<file path="config.mk">
export PLATFORM = asap7
export DESIGN_NAME = decode_scan_flat
export DESIGN_NICKNAME = d
export VERILOG_FILES = /design/src/rtl/decode_scan_if.sv /design/src/rtl/decode_scan.sv /design/src/flat_wrapper.sv
export SDC_FILE = /design/constraint.sdc
export NUM_CORES = 1
export LEC_CHECK = 0
export BUFFER_PORTS_ARGS = -buffer_cell BUFx2_ASAP7_75t_R
export CAP_MARGIN = 25
export CORE_MARGIN = 1
export CORE_UTILIZATION = 30
export CORNER = BC
export DETAILED_ROUTE_END_ITERATION = 10
export GPL_ROUTABILITY_DRIVEN = 0
export HOLD_SLACK_MARGIN = 12.0
export RECOVER_POWER = 100
export SYNTH_ARGS = -nofsm -noshare
export SYNTH_HDL_FRONTEND = slang
export SYNTH_SLANG_ARGS = --single-unit
</file>
<file path="constraint.sdc">
# times in ps, capacitances in fF
create_clock -name clk -period 290 [get_ports clk]
set_clock_uncertainty 5 [all_clocks]
set_input_delay 29 -clock clk [delete_from_list [all_inputs] [get_ports clk]]
set_output_delay 29 -clock clk [all_outputs]
set_load 1 [all_outputs]
</file>
<file path="src/rtl/decode_scan_if.sv">
// Handshake bundle for decode_scan: control inputs and registered strobe outputs.
interface decode_scan_if #(
  parameter int SEL_W = 2
);
  localparam int OUT_W = 1 << SEL_W;

  logic             en;
  logic             mode;
  logic [SEL_W-1:0] sel;
  logic             load;
  logic [OUT_W-1:0] out;
  logic [SEL_W-1:0] idx;
  logic             wrap;

  modport master (
    output en, mode, sel, load,
    input  out, idx, wrap
  );

  modport slave (
    input  en, mode, sel, load,
    output out, idx, wrap
  );
endinterface

</file>
<file path="src/rtl/decode_scan.sv">
// Registered one-hot decoder with a DIRECT mode and a dwell-timed
// auto-scan mode; output is glitch-free because every bit is a flop.
module decode_scan #(
  parameter int SEL_W = 2,
  parameter int DWELL = 4
) (
  input  logic        clk,
  input  logic        reset,
  decode_scan_if.slave bus
);
  localparam int OUT_W = 1 << SEL_W;
  localparam logic [15:0] LAST = 16'(DWELL - 1);
  localparam logic [SEL_W-1:0] TOP = SEL_W'(OUT_W - 1);
  localparam logic [OUT_W-1:0] ONE = OUT_W'(1);

  typedef enum logic [1:0] {
    S_OFF,
    S_DIRECT,
    S_SCAN
  } state_t;

  state_t           r_state, w_state;
  logic [OUT_W-1:0] r_out, w_out;
  logic [SEL_W-1:0] r_idx, w_idx;
  logic             r_wrap, w_wrap;
  logic [15:0]      r_cnt, w_cnt;

  always_ff @(posedge clk) begin
    if (reset) begin
      r_state <= S_OFF;
      r_out   <= '0;
      r_idx   <= '0;
      r_wrap  <= 1'b0;
      r_cnt   <= '0;
    end else begin
      r_state <= w_state;
      r_out   <= w_out;
      r_idx   <= w_idx;
      r_wrap  <= w_wrap;
      r_cnt   <= w_cnt;
    end
  end

  always_comb begin
    w_state = r_state;
    w_out   = '0;
    w_idx   = r_idx;
    w_wrap  = 1'b0;
    w_cnt   = r_cnt;
    unique case (1'b1)
      !bus.en: begin
        w_state = S_OFF;
      end
      bus.en && !bus.mode: begin
        w_state = S_DIRECT;
        w_idx   = bus.sel;
        w_cnt   = '0;
        w_out   = ONE << w_idx;
      end
      bus.en && bus.mode: begin
        w_state = S_SCAN;
        // Entry and load both restart the dwell; load wins over a step.
        if (r_state != S_SCAN || bus.load) begin
          w_idx = bus.load ? bus.sel : r_idx;
          w_cnt = '0;
        end else if (r_cnt == LAST) begin
          w_cnt  = '0;
          w_idx  = r_idx + 1'b1;
          w_wrap = (r_idx == TOP);
        end else begin
          w_cnt = r_cnt + 16'd1;
        end
        w_out = ONE << w_idx;
      end
      default: begin
        w_state = S_OFF;
      end
    endcase
  end

  assign bus.out  = r_out;
  assign bus.idx  = r_idx;
  assign bus.wrap = r_wrap;
endmodule
</file>
<file path="src/flat_wrapper.sv">
// flat-port wrapper written by rule: the top's interface ports become plain ports
module decode_scan_flat 
#(
  parameter int SEL_W = 2,
  parameter int DWELL = 4
)
  (clk, reset, bus_en, bus_mode, bus_sel, bus_load, bus_out, bus_idx, bus_wrap);
  decode_scan_if #(.SEL_W(SEL_W)) bus_i ();
  input  logic clk;
  input  logic reset;
  input wire logic [$bits(bus_i.en)-1:0] bus_en;
  input wire logic [$bits(bus_i.mode)-1:0] bus_mode;
  input wire logic [$bits(bus_i.sel)-1:0] bus_sel;
  input wire logic [$bits(bus_i.load)-1:0] bus_load;
  output wire logic [$bits(bus_i.out)-1:0] bus_out;
  output wire logic [$bits(bus_i.idx)-1:0] bus_idx;
  output wire logic [$bits(bus_i.wrap)-1:0] bus_wrap;
  assign bus_i.en = bus_en;
  assign bus_i.mode = bus_mode;
  assign bus_i.sel = bus_sel;
  assign bus_i.load = bus_load;
  assign bus_out = bus_i.out;
  assign bus_idx = bus_i.idx;
  assign bus_wrap = bus_i.wrap;
  decode_scan #(.SEL_W(SEL_W), .DWELL(DWELL)) u_core (.clk(clk), .reset(reset), .bus(bus_i));
endmodule
</file>
Word level (Yosys, flattened, before mapping)
Index checks and enable logic that the tools add are counted.
Cells by class
  eq/ne operators: 3
  reduce and logical (&&, ||, !) cells: 6
  shifts and indexed selects: 2
  magnitude comparators: 0
  add/sub/neg operators: 2
  multiplexer cells: 10
  bitwise operators: 2
  multiply operators: 0
  div/mod/pow operators: 0
Operator list (number)
  $mux 16: 2
  $pmux 16 s2: 1
  $add 16x1->16 const B: 1
  $eq 16x2->1 const B: 1
  $mux 2: 4
  $pmux 2 s2: 2
  $pmux 4 s2: 1
  $shl 1x2->4 const A: 2
  $reduce_or 4->1: 1
  $add 2x1->2 const B: 1
  $eq 2x2->1 const B: 1
  $logic_and 1x1->1: 2
  $ne 2x2->1 const B: 1
  $not 1->1: 2
  $reduce_bool 2->1: 1
  $logic_not 1->1: 1
  $logic_or 1x1->1: 1
Word-level totals
  bits in read-only memories: 0
  bits in registers: 25
  input bits: 7
  latch bits: 0
  word-level logic and storage cells: 30
  memories: 0
  RAM bits: 0
  output and inout bits: 7

Logic depth before layout (Yosys ltp)
Gate-level depths: netlist of run 1.
  depth after elaboration: 6
  gate-level depth with buffers: 7
  gate-level depth less buffers: 5

Least setup slack after synthesis of run 1
No wires, ideal clock.
  path type: reg2reg
  start point: reg u_core.r_cnt[0]
  end point: reg u_core.r_cnt[13]
  arrival: 204.5 ps
  setup time: 14.9 ps
  path buffers: 1
  clock period less this slack: 224.4 ps
  cell stages (with the launch flop): 7
  slack: 65.6 ps
  data required time: 270.1 ps
  cell sequence: DFFHQNx1 -> OR3x2 -> OR5x1 -> BUFx6f -> OR5x1 -> XOR2x2 -> AND2x4
On the way
  cells in the longest elaborated chain, start to end: 4
  elaborated cells on any way between the ends: 5
  classes of those cells: add/sub: 1; eq/ne: 1; mux: 3
RTL lines
  from (decl): RTL line decode_scan.sv:26  | logic [15:0] r_cnt, w_cnt;
  from (signal assigned): RTL line decode_scan.sv:40  | r_cnt <= w_cnt;
  $add 16x1->16 / $eq 16x2->1 (equally long branches): RTL line decode_scan.sv:71, decode_scan.sv:66
  $mux 16 (*): RTL line decode_scan.sv:66  | end else if (r_cnt == LAST) begin
  $mux 16 (*): RTL line decode_scan.sv:63  | if (r_state != S_SCAN || bus.load) begin
  $pmux 16 s2 (*): RTL line decode_scan.sv:50  | unique case (1'b1)
Mark *: on every way between the ends. The rest lies on a longest branch, timed or not.
A chain may end at the register's enable or synchronous reset.

Worst setup path after layout of run 1
Ends and elaborated chain as after synthesis.

==> impl_summary.md, run 1 <==
Final layout
Once layout is complete, the utilization of the core stands at 35.86%. The post-layout instance area is 22.44 sq um. The sequential standard cell area is 7.290 sq um. 0 antenna diodes ended up in the layout. The finished layout holds 224 standard cells, fillers aside. Compared with the post-synthesis result, the final layout area differs by 16.06%. After filler insertion, the fill cell instance count of the layout stands at 309. The total area of multi-input combinational cells is 10.80 sq um.

The post-route netlist has 29.52% of its cells at a drive strength greater than 1. The final-stage net count is 174.

Pwr
The leakage component of the power is 13.58 nW. The peak ir drop on the vdd network is 2718 uV. The power density of the placed cells is 11,920 mW/mm^2. In this run, flip-flops and latches consume 50.9% of the power.

The design draws 0.2674 mW. The switching share of total power is 22.80%. The power share of the combinational group is 10.2%. Cell internal power was estimated by the tool at 0.2064 mW. The reported net switching power is 0.06097 mW.

The share of total power dissipated in the clock network is 38.8%.

GRT
The wire length of the first global-routing pass is 554 um. The largest net degree at the start of global routing is 16. The global routing usage summed across all routing layers is 4.194%. The global route total overflow is 0. The via count of the first global-routing pass is 1,292.

Place
At the placement stage, the worst setup path has a slack of 53.82 ps. Once detailed placement completed, the half-perimeter wirelength came to 247.9 um. The placed instances occupy a cell area of 21.58 sq um. The number of cells in the design after placement is 217. The count of port buffers added during placement is 13.

Yosys
The dominant combinational cell family by area after synthesis is simple AND/OR/NAND/NOR gates. The number of nets handed over by synthesis was 157. The synthesized netlist contains 30 unique library cells.

The fraction of the mapped netlist area in compound gates is 15.38%. Synthesis inferred 25 register bits. The cell area that synthesis handed to floorplanning was 19.33 sq um. After Yosys synthesis, full adders, half adders and majority gates account for 0% of the synthesized area. The portion of synthesized cell area occupied by the leading cell type is 37.71%. The basic-gate share of the synthesized area counting and, or, nand and nor cells is 35.60%. For this run, asynchronously set or reset flops after synthesis account for 0%.

The commonest cells after synthesis are 25 x DFFHQNx1, 17 x INVx1, 11 x AND2x2, 11 x AND3x1. The post-synthesis xor/xnor area fraction is 4.977%. The flip-flop cell with the highest count after synthesis is DFFHQNx1. For this run, the number of Yosys warnings is 1. DFFHQNx1 is the most common cell in the netlist. The synthesized instance count is 150.

After synthesis, the cell types taking the most area are DFFHQNx1 38%, AND2x2 5.0%, AND3x1 5.0%. The average cell area after synthesis is 0.1289 sq um. The sequential element share of the synthesized area is 37.71%.

The leading area contributor after synthesis is DFFHQNx1.

Timing
The final number of hold-violating endpoints is 0. Dividing the final minimum period by the clock period gives 81.85%. The final-layout setup total negative slack is 0 ps. The worst slew slack as a fraction of its limit is 72.81%. The minimum clock period after layout is 237.4 ps. The number of max-slew violations in the final report is 0. Setup violations remaining at the end of the flow were counted as 0. Setup repair after global routing left no endpoint under its margin. Across all setup checks in the final design, the least slack found is 52.62 ps. The worst hold slack is 14.13 ps. For the pin with the worst max-slew slack, the measured transition is 87.00 ps. Derived from the worst setup path, the maximum achievable clock frequency is 4213 MHz.

Clocking
The total clock buffers created by CTS is 3. The clock net in this run drives a total of 25 sinks. Buffers added to address setup during post-CTS repair amount to 0. The clock passes through at most 2 buffers.

The number of levels the H-tree was split into is 1. Clock tree synthesis selected as its root buffer the cell BUFx2. The source-to-sink clock delay at the later pin of the worst-skew pair is 38 ps. The clock tree from TritonCTS is built. The clock-pin slew reported for the worst setup and hold paths after clock tree synthesis is 34 ps. Post-CTS repair changed the size of 0 cells.

Die
The floorplan core area is 62.58 sq um. The floorplan die height is 10.03 um. The initial utilization of the core area, before any placement, comes to 30.89%. The die is 10.03 um wide.

The number of top-level pins is 14. The number of placement rows is 29. The area enclosed by the die boundary is 100.5 sq um.

Min path
The startpoint of the most critical hold path is reset. The endpoint with the worst hold slack is u_core.r_cnt[12]. The worst hold path passes through 4 cells. The worst hold path belongs to the class input port to flip-flop.

Detailed routing
The routed layout has 1,371 vias. After detailed routing, the average wire length per cell comes to 1.424 um. The DRC violation count after routing is 0.

The number of detailed-route iterations in the first pass is 3. In this run the remaining antenna-violating nets after routing total 0. The vias per cell is 6.121. For this block, the initial DRC count from the detailed router was 36. The final layout contains routed wiring with a total length of 319 um.

Critical path
On the worst path, the slowest cell contributes a delay of 56 ps. The classification of the worst setup path is flip-flop to flip-flop. The critical path goes through OR3x1 > OR5x1 > OR5x1 > XOR2x2 > AND2x4. STA puts the critical path data arrival time at 263 ps. Among all stages on the critical path, the largest delay is contributed by OR5x1.

The buffer and inverter count on the worst path is 0. The depth of the worst register-to-register path is 5. STA classifies the critical path endpoint as a flip-flop. The critical path runs through a total of 5 cells. The setup check on the worst reg-to-reg path leaves a slack of 53 ps. On the critical path the largest part of the delay comes from simple AND/OR/NAND/NOR gates. In this run the critical register-to-register path is launched from u_core.r_cnt[0]. The critical path required time is 316 ps. The critical path launch point type is a flip-flop. The end of the worst register-to-register path is u_core.r_cnt[13]. The most used cell along the critical path is OR5x1. The critical path starts at u_core.r_cnt[0]. In this run the worst path has a maximum fanout of 9.

Outcome
The flow ran to the end, and the final reports show no timing, DRC or antenna violations.

Run
The number of max-cap violations is 0.
## tightest hold or removal path: cells and delay by family
family	cells	cell delay, ps
compound gates	2	17
simple gates	1	14
buf+inv	1	11
## kinds of logic after synthesis
logic type / after synthesis
AND/OR/NAND/NOR: 70
AO/OA/AOI/OAI: 27
flip-flops: 25
buffers and inverters: 22
XOR/XNOR: 6
## power groups by stage
stage                     Sequential, mW  Combinational [mW]  Clock [mW]
after floorplan                    0.141              0.0216           0
after global placement             0.141              0.0267           0
after detailed placement           0.141              0.0268           0
after CTS                          0.136              0.0276       0.105
after global routing               0.137              0.0288       0.108
final                              0.136              0.0274       0.104
## registers in the layout (all words and copies together) (netlist names)
signal           flops
u_core.bus.idx       2
u_core.bus.out       4
u_core.bus.wrap      1
u_core.r_cnt        16
u_core.r_state       2
## routing by layer
layer  up-vias  routed length [um]  track usage, %
M3          57                 150           8.234
M7           -                   0               0
M4          14                  22           1.265
M1         569                   -               -
M5           0                  11           1.447
M2         731                 135           9.455
M6           0                   0               0
## cell type report
cell class | instances | area share (%)
multi-input cells | 103 | 48.15
flip-flops and latches | 25 | 32.49
well taps | 58 | 7.537
repair buffers | 17 | 5.588
inverters | 17 | 3.314
clock buffers | 4 | 2.924
## what timing repair did
| item | in CTS | in global routing |
|---|---|---|
| hold endpoints to repair | 3 | 0 |
| setup endpoints to repair | 0 | 0 |
| hold buffers | 3 | 0 |
## layout by cell type, fill, tap and decap left out, types with 6 or more instances in the layout
cell type,count
DFFHQNx1,25
AND5x1,6
AO21x1,8
NOR2x1,6
AND3x1,11
INVx1,17
OAI21x1,6
AND2x2,11
AND4x1,8
BUFx2,19
OR3x1,9
## how the worst max path moves through the flow
stage	end
floorplan	u_core.r_cnt[13]
global placement	u_core.r_cnt[13]
detailed placement	u_core.r_cnt[13]
CTS	u_core.r_cnt[13]
global route	u_core.r_cnt[13]
finish	u_core.r_cnt[13]
No activity file was read; power rests on OpenSTA's default activity.
==> run 2: changes to the inputs <==
==> constraint.sdc (replaced) <==
# times in ps, capacitances in fF
create_clock -name clk -period 200 [get_ports clk]
set_clock_uncertainty 5 [all_clocks]
set_input_delay 20 -clock clk [delete_from_list [all_inputs] [get_ports clk]]
set_output_delay 20 -clock clk [all_outputs]
set_load 1 [all_outputs]
==> run 2 against run 1 <==
The run now ends with negative setup slack unresolved. First-iteration DRC count is 2.8% lower. Sequential power up 44%. Utilization up 4.4 points. Flip-flop and latch count unchanged. Sequential share of layout area fell by 3.6 points. Non-clock buffer count is 34 higher. Routed wire length increased by 14%. Power up 23%. Setup slack worse by 53 ps. Via count increased by 9.8%. Critical path type unchanged.
==> impl_summary.md, run 2 (synthesis gave the netlist of run 1 again) <==
Critical path
The depth of the worst register-to-register path is 6 (+1). The beginning of the critical path is u_core.r_cnt[0]. The critical path required time is 220 ps (-96 ps). The classification of the worst setup path is flip-flop to flip-flop. The capturing element type of the critical path is a flip-flop.

The endpoint arrival time on the critical path was 221 ps (-42 ps). The timing endpoint of the critical path is u_core.r_cnt[12]. In this run the critical register-to-register path is launched from u_core.r_cnt[0]. The maximum fanout encountered on the critical timing path is 5 (-4). The end of the worst register-to-register path is u_core.r_cnt[12].

The critical path launch point type is a flip-flop. The setup slack of the most critical reg-to-reg path is -0.4 ps (-53 ps).

Final layout
The utilization after layout came to 40.26% (+4.4 points). The post-layout instance area is 25.19 sq um (+12%). Leaving out fill and tap cells, the most frequent cells in the layout are 27 x BUFx2, 27 x BUFx3, 25 x DFFHQNx1, 17 x INVx1. The final-stage net count came to 208 (+20%). The number of antenna repair diodes is 0 (unchanged).

The area growth from synthesis to layout is 30.32%. The number of flip-flops in the largest register was 16 (unchanged). The non-filler instance count after layout came to 258 (+15%).

Counting flops per register, the top entry is u_core.r_cnt. The fraction of layout instances using a drive strength above 1 was 42.50% (+13 points). The number of filler cells placed in the layout is 313 (+1.3%).

Timing
The maximum clock frequency is 4990 MHz (+18%). Setup repair after global routing could not meet its margin everywhere. The share of the cycle needed by the critical path after routing is 100.2% (+18 points). The worst hold slack is 15.53 ps (+1.403 ps). The number of setup violations in the final report is 1 (+1).

The final worst-path setup slack is -0.4120 ps (-53.04 ps). The number of max-slew violations in the final report is 0 (unchanged). The transition at the pin with the smallest max-transition slack is 46.94 ps (-40.06 ps).

The final number of hold-violating endpoints is 0 (unchanged). The worst slew slack as a fraction of its limit is 85.33% (+13 points). The minimum clock period after layout is 200.4 ps (-36.96 ps).

Die
The die outline width came to 10.03 um (unchanged). The number of placement rows is 29 (unchanged). The area enclosed by the die boundary came to 100.5 sq um (unchanged). The floorplan die height is 10.03 um (unchanged).

The floorplan core area is 62.58 sq um (unchanged). The initial standard-cell utilization of the core is 30.89% (unchanged). The number of top-level pins is 14 (unchanged).

Detailed routing
The DRC violation count after routing is 0 (unchanged). The total via count in the routed design is 1,505 (+9.8%). The number of detailed-route iterations in the first pass was 2 (-1). The vias per cell is 5.833 (-4.7%). The total wire length is 363 um (+14%). The starting DRC count in detailed routing was 35 (-2.8%). The final antenna-violating net count is 0 (unchanged). The wire length per cell is 1.407 um (-1.2%).

GRT
The largest net degree at the start of global routing was 14 (-2). The wire length of the first global-routing pass is 623 um (+12%). The global route total overflow came to 0 (unchanged). The via count of the first global-routing pass is 1,464 (+13%). The global routing usage summed across all routing layers is 4.747% (+0.55 points).

Clocking
The clock-pin slew reported for the worst setup and hold paths after clock tree synthesis came to 31 ps (-3 ps). The source-to-sink clock delay at the later pin of the worst-skew pair is 37 ps (about the same). TritonCTS built the clock tree. The number of levels the H-tree was split into is 1 (unchanged).

The total clock buffers created by CTS was 3 (unchanged). The clock sink total is 25 (unchanged). The buffer depth of the longest clock path is 2 (unchanged). The tree is rooted in a BUFx2.

Outcome
The checks that failed: negative setup slack. The run finished, with violations left.

Pwr
The total power draw was 0.3298 mW (+23%). The peak ir drop on the vdd network was 3411 uV (+26%). The power density of the placed cells was 13,090 mW/mm^2 (+9.8%). The leakage component of the power is 17.37 nW (+28%).

Min path
The min-delay analysis places its worst path in the category input port to flip-flop.

Place
The cell area after placement was 23.68 sq um (+9.7%). The half-perimeter wire length of the detailed placement result came to 283.1 um (+14%). The count of port buffers added during placement was 13 (unchanged).

The number of cells in the design after placement is 241 (+11%).

Run
The number of max-cap violations is 0 (unchanged).
[run 2: area by class of cell]
| type | count | area (sq um) | area share (%) |
|---|---|---|---|
| clock buffers | 4 | 0.2916 | 1.157 |
| well taps | 58 | 1.691 | 6.713 |
| flip-flops and latches | 25 | 7.290 | 28.94 |
| multi-input cells | 103 | 10.99 | 43.63 |
| inverters | 17 | 0.7436 | 2.951 |
| repair buffers | 51 | 4.184 | 16.61 |
[run 2: how the worst min path moves through the flow]
stage	startpoint	endpoint	slack, ps	cells after the start
2_1_floorplan	bus_mode	u_core.r_state[0]	21	2
3_3_place_gp	u_core.r_cnt[12]	u_core.r_cnt[12]	38	1
3_5_place_dp	bus_mode	u_core.r_state[0]	37	3
4_1_cts	bus_sel[1]	u_core.bus.out[0]	15	4
5_1_grt	bus_sel[1]	u_core.bus.out[0]	15	4
6_report	bus_sel[1]	u_core.bus.out[0]	16	4
[run 2: report_power, final]
part	switching [mW]	internal, mW	total, mW
clock network	0.0574	0.0269	0.0844
logic	0.0237	0.0260	0.0497
registers	0.00308	0.193	0.196
total	0.0842	0.246	0.330
[run 2: worst max-delay path, cell delays in order (launching register included)]
cell and delay [ps]:
DFFHQNx1 43, OR3x2 26, OR5x1 39, BUFx3 20, OR3x1 24, OR3x1 23
OAI21x1 7
[run 2: stage by stage]
step	worst slack, ps	setup TNS, ps
6_report	-0.4120	-0.4120
5_1_grt	-4.424	-11.46
4_1_cts	0.3630	0
3_5_place_dp	-2.420	-3.455
3_3_place_gp	-2.048	-2.943
2_1_floorplan	-22.84	-47.34
[run 2: repair_timing]
action	in CTS	in global routing
pin swaps	2	4
setup endpoints to repair	3	4
hold buffers	7	0
hold endpoints to repair	10	0
setup buffers	3	3
resized for setup	1	0
[run 2: layer usage]
| metal | global-route usage (%) | wire length (um) | up-vias |
|---|---|---|---|
| M7 | 0 | 0 | - |
| M6 | 0 | 0 | 0 |
| M5 | 1.447 | 11 | 0 |
| M4 | 1.551 | 21 | 12 |
| M3 | 9.365 | 173 | 47 |
| M2 | 10.70 | 157 | 809 |
| M1 | - | - | 637 |
==> run 3: changes to the inputs <==
--- a/config.mk
+++ b/config.mk
@@ -5,11 +5,13 @@
 export SDC_FILE = /design/constraint.sdc
 export NUM_CORES = 1
 export LEC_CHECK = 0
+export ABC_AREA = 1
 export BUFFER_PORTS_ARGS = -buffer_cell BUFx2_ASAP7_75t_R
 export CAP_MARGIN = 25
 export CORE_MARGIN = 1
 export CORE_UTILIZATION = 30
 export CORNER = BC
+export CTS_BUF_LIST = BUFx4_ASAP7_75t_R
 export DETAILED_ROUTE_END_ITERATION = 10
 export GPL_ROUTABILITY_DRIVEN = 0
 export HOLD_SLACK_MARGIN = 12.0
==> run 3 against run 2 <==
The run now ends clean. Via count up 12%. Setup slack better by 7.6 ps. Fmax up 4.0%. Routed wire length up 17%. Largest power group unchanged. Critical path type unchanged. Cell area up 15%. Area after synthesis up 30%. Critical endpoint is now u_core.r_cnt[6]. Combinational power down 7.8%. First-iteration DRC count up 2.9%. Non-clock buffer count down 23. Utilization down 4.4 points.
==> impl_summary.md, run 3 <==
GRT
The global route total overflow is 0 (unchanged). The M3 routing resource usage after global routing is 8.567% (-0.80 points). The largest net degree at the start of global routing is 16 (+2). The wire length of the first global-routing pass was 721 um (+16%). The via count of the first global-routing pass was 1,631 (+11%). The M4 track demand over resource is 1.437% (-0.11 points). The global routing stage identified its most utilized layer as M2. The global routing usage summed across all routing layers is 4.413% (-0.33 points).

The M2 routing resource usage after global routing is 10.96% (+0.26 points).

Clocking
The number of levels the H-tree was split into is 1 (unchanged). The clock sink total is 25 (unchanged). The root buffer cell chosen for the clock tree is BUFx4. The clock tree from TritonCTS is built.

The source-to-sink clock delay at the later pin of the worst-skew pair is 41 ps (+4 ps). The number of hold-repair buffers added at the cts stage is 10 (+3). The post-CTS setup buffer count is 0 (-3).

The count of cells resized by post-cts repair was 0 (-1). The buffer depth of the longest clock path came to 2 (unchanged). The clock-pin slew reported for the worst setup and hold paths after clock tree synthesis came to 22 ps (-10 ps). The total clock buffers created by CTS is 3 (unchanged).

Timing
Setup repair after global routing left no endpoint under its margin. The final-layout setup total negative slack is 0 ps (+0.4120 ps). The minimum clock period after layout was 192.8 ps (-7.628 ps).

The worst slew slack as a fraction of its limit is 80.78% (-4.5 points). The share of the cycle needed by the critical path after routing came to 96.39% (-3.8 points). The final worst-path setup slack came to 7.216 ps (+7.628 ps).

The number of setup violations in the final report came to 0 (-1). The final number of hold-violating endpoints is 0 (unchanged). The transition at the pin with the smallest max-transition slack is 61.50 ps (+14.55 ps). The number of max-slew violations in the final report was 0 (unchanged). The maximum clock frequency is 5187 MHz (+4.0%).

Yosys
The total nets after synthesis came to 218 (+39%). The number of warnings printed during yosys synthesis came to 1 (unchanged). The post-synthesis sequential element count is 25 (unchanged).

The share of flip-flops with an asynchronous set or reset was 0% (unchanged). The post-synthesis instance area came to 25.05 sq um (+30%). The synthesized instance count is 211 (+41%). In the synthesized netlist the dominant register cell turns out to be DFFHQNx1. Yosys attributes the largest share of cell area to DFFHQNx1 29%, NAND2x1 13%, NOR2x1 13%. The average cell area after synthesis was 0.1187 sq um (-7.9%). By count the netlist is led by 38 x NAND2x1, 36 x NOR2x1, 31 x INVx1. The number of distinct library cells after synthesis is 30 (unchanged). The most frequent cell after synthesis is NAND2x1. The leading area contributor after synthesis is DFFHQNx1. The portion of synthesized cell area occupied by the leading cell type was 29.10% (-8.6 points). The sequential element share of the synthesized area is 29.10% (-8.6 points).

Die
The floorplan core area is 80.83 sq um (+29%). The number of top-level pins came to 14 (unchanged). The initial standard-cell utilization of the core is 30.99% (+0.093 points). The floorplan die height came to 11.14 um (+11%). The area enclosed by the die boundary is 124.0 sq um (+23%). The die outline width is 11.14 um (+11%). The number of placement rows is 33 (+14%).

Place
The half-perimeter wire length of the detailed placement result is 337 um (+19%). The count of port buffers added during placement is 13 (unchanged). The worst setup timing slack at the placement stage is 12.57 ps (+14.99 ps).

Pwr
The share of total power in sequential cells is 57.3% (-2.1 points). The power density of the placed cells was 11,750 mW/mm^2 (-10%). The leakage component of the power is 17.06 nW (-1.8%).

The reported net switching power came to 0.09279 mW (+10%). The switching share of total power is 27.23% (+1.7 points). The clock share of power is 29.3% (+3.7 points). The internal power of the cells is 0.2479 mW (+0.96%). The power share of the combinational group is 13.4% (-1.7 points). The peak ir drop on the vdd network is 4159 uV (+22%).

Critical path
The endpoint arrival time on the critical path came to 218 ps (-2 ps). STA classifies the critical path endpoint as a flip-flop. The critical path required time was 225 ps (+5 ps). The maximum fanout encountered on the critical timing path is 10 (+5). The setup slack of the most critical reg-to-reg path is 7 ps (+8 ps).

The classification of the worst setup path is flip-flop to flip-flop. The critical path launch point type is a flip-flop.

Final layout
The number of antenna repair diodes is 0 (unchanged). The register with the most flip-flops in the final layout is u_core.r_cnt. The final-stage net count is 248 (+19%). The fraction of layout instances using a drive strength above 1 came to 27.08% (-15 points). Compared with the post-synthesis result, the final layout area differs by 15.78%. The top cell types in the final layout, fill and taps aside, are 38 x NAND2x1, 36 x NOR2x1, 31 x INVx1, 25 x BUFx2, 25 x DFFHQNx1. The library cell used most frequently in the layout, excluding fill and tap cells, is NAND2x1. The number of filler cells placed in the layout is 403 (+29%). The number of flip-flops in the largest register is 16 (unchanged).

Detailed routing
The total via count in the routed design was 1,680 (+12%). The starting DRC count in detailed routing was 36 (+2.9%). The final antenna-violating net count came to 0 (unchanged).

The vias per cell is 5.490 (-5.9%). The total wire length came to 424 um (+17%). The DRC violation count after routing was 0 (unchanged). The wire length per cell is 1.386 um (-1.5%).

The number of detailed-route iterations in the first pass is 2 (unchanged).

Run
The number of max-cap violations is 0 (unchanged).

Outcome
The flow ran to the end, and the final reports show no timing, DRC or antenna violations.

Min path
The worst hold path belongs to the class input port to flip-flop.
run 3: critical path, cell delays in order (launching register included):
cell	delay, ps
DFFHQNx1	53
INVx4	9
NAND2x2	15
NOR2x2	11
NAND2x2	11
OR2x6	19
AND2x4	17
NOR2x2	22
AOI211x1	16
run 3: cell type report:
class / instances / area [sq um] / area share [%]
multi-input cells: 148 / 15.66 / 54.00
clock inverters: 1 / 0.05832 / 0.2011
well taps: 66 / 1.925 / 6.637
flip-flops and latches: 25 / 7.290 / 25.14
inverters: 35 / 1.677 / 5.782
clock buffers: 3 / 0.3062 / 1.056
repair buffers: 28 / 2.085 / 7.190
run 3: stage by stage:
stage               hold slack (ps)  area [sq um]  total power, mW  instances  utilization, %
floorplan                     16.70         25.05           0.2342        211               -
finish                        12.77         29.00           0.3407        306           35.88
global placement              32.57         27.99           0.2449        292           34.63
global route                  15.85         29.00           0.3495        306           35.88
detailed placement            32.44         27.99           0.2448        292           34.63
CTS                           13.87         29.09           0.3427        306           35.98
run 3: path summary, 6_finish.rpt:
| check | from | cells after the start | to |
|---|---|---|---|
| min reg2reg | u_core.r_cnt[14] | 2 | u_core.r_cnt[14] |
| max reg2reg | u_core.r_cnt[0] | 8 | u_core.r_cnt[6] |
| min | bus_en | 3 | u_core.r_cnt[6] |
| max | u_core.r_cnt[0] | 8 | u_core.r_cnt[6] |
run 3: kinds of logic after synthesis:
kind of cell    synth area share, %
buf+inv                       8.149
simple gates                  45.87
flops                         29.10
xor+xnor                      1.281
compound gates                15.60
run 3: layer usage:
metal | wire, um | part of all wire (%) | vias to the layer above
M1 | - | - | 719
M2 | 196 | 46 | 917
M3 | 199 | 47 | 41
M4 | 26 | 6.1 | 3
M5 | 2 | 0.47 | 0
M6 | 0 | 0 | 0
M7 | 0 | 0 | -
run 3: power by group through the flow:
stage | Combinational (mW) | Clock [mW] | Sequential, mW
after floorplan | 0.0332 | 0 | 0.201
after global placement | 0.0422 | 0 | 0.203
after detailed placement | 0.0421 | 0 | 0.203
after CTS | 0.0463 | 0.101 | 0.195
after global routing | 0.0481 | 0.106 | 0.195
final | 0.0458 | 0.0999 | 0.195
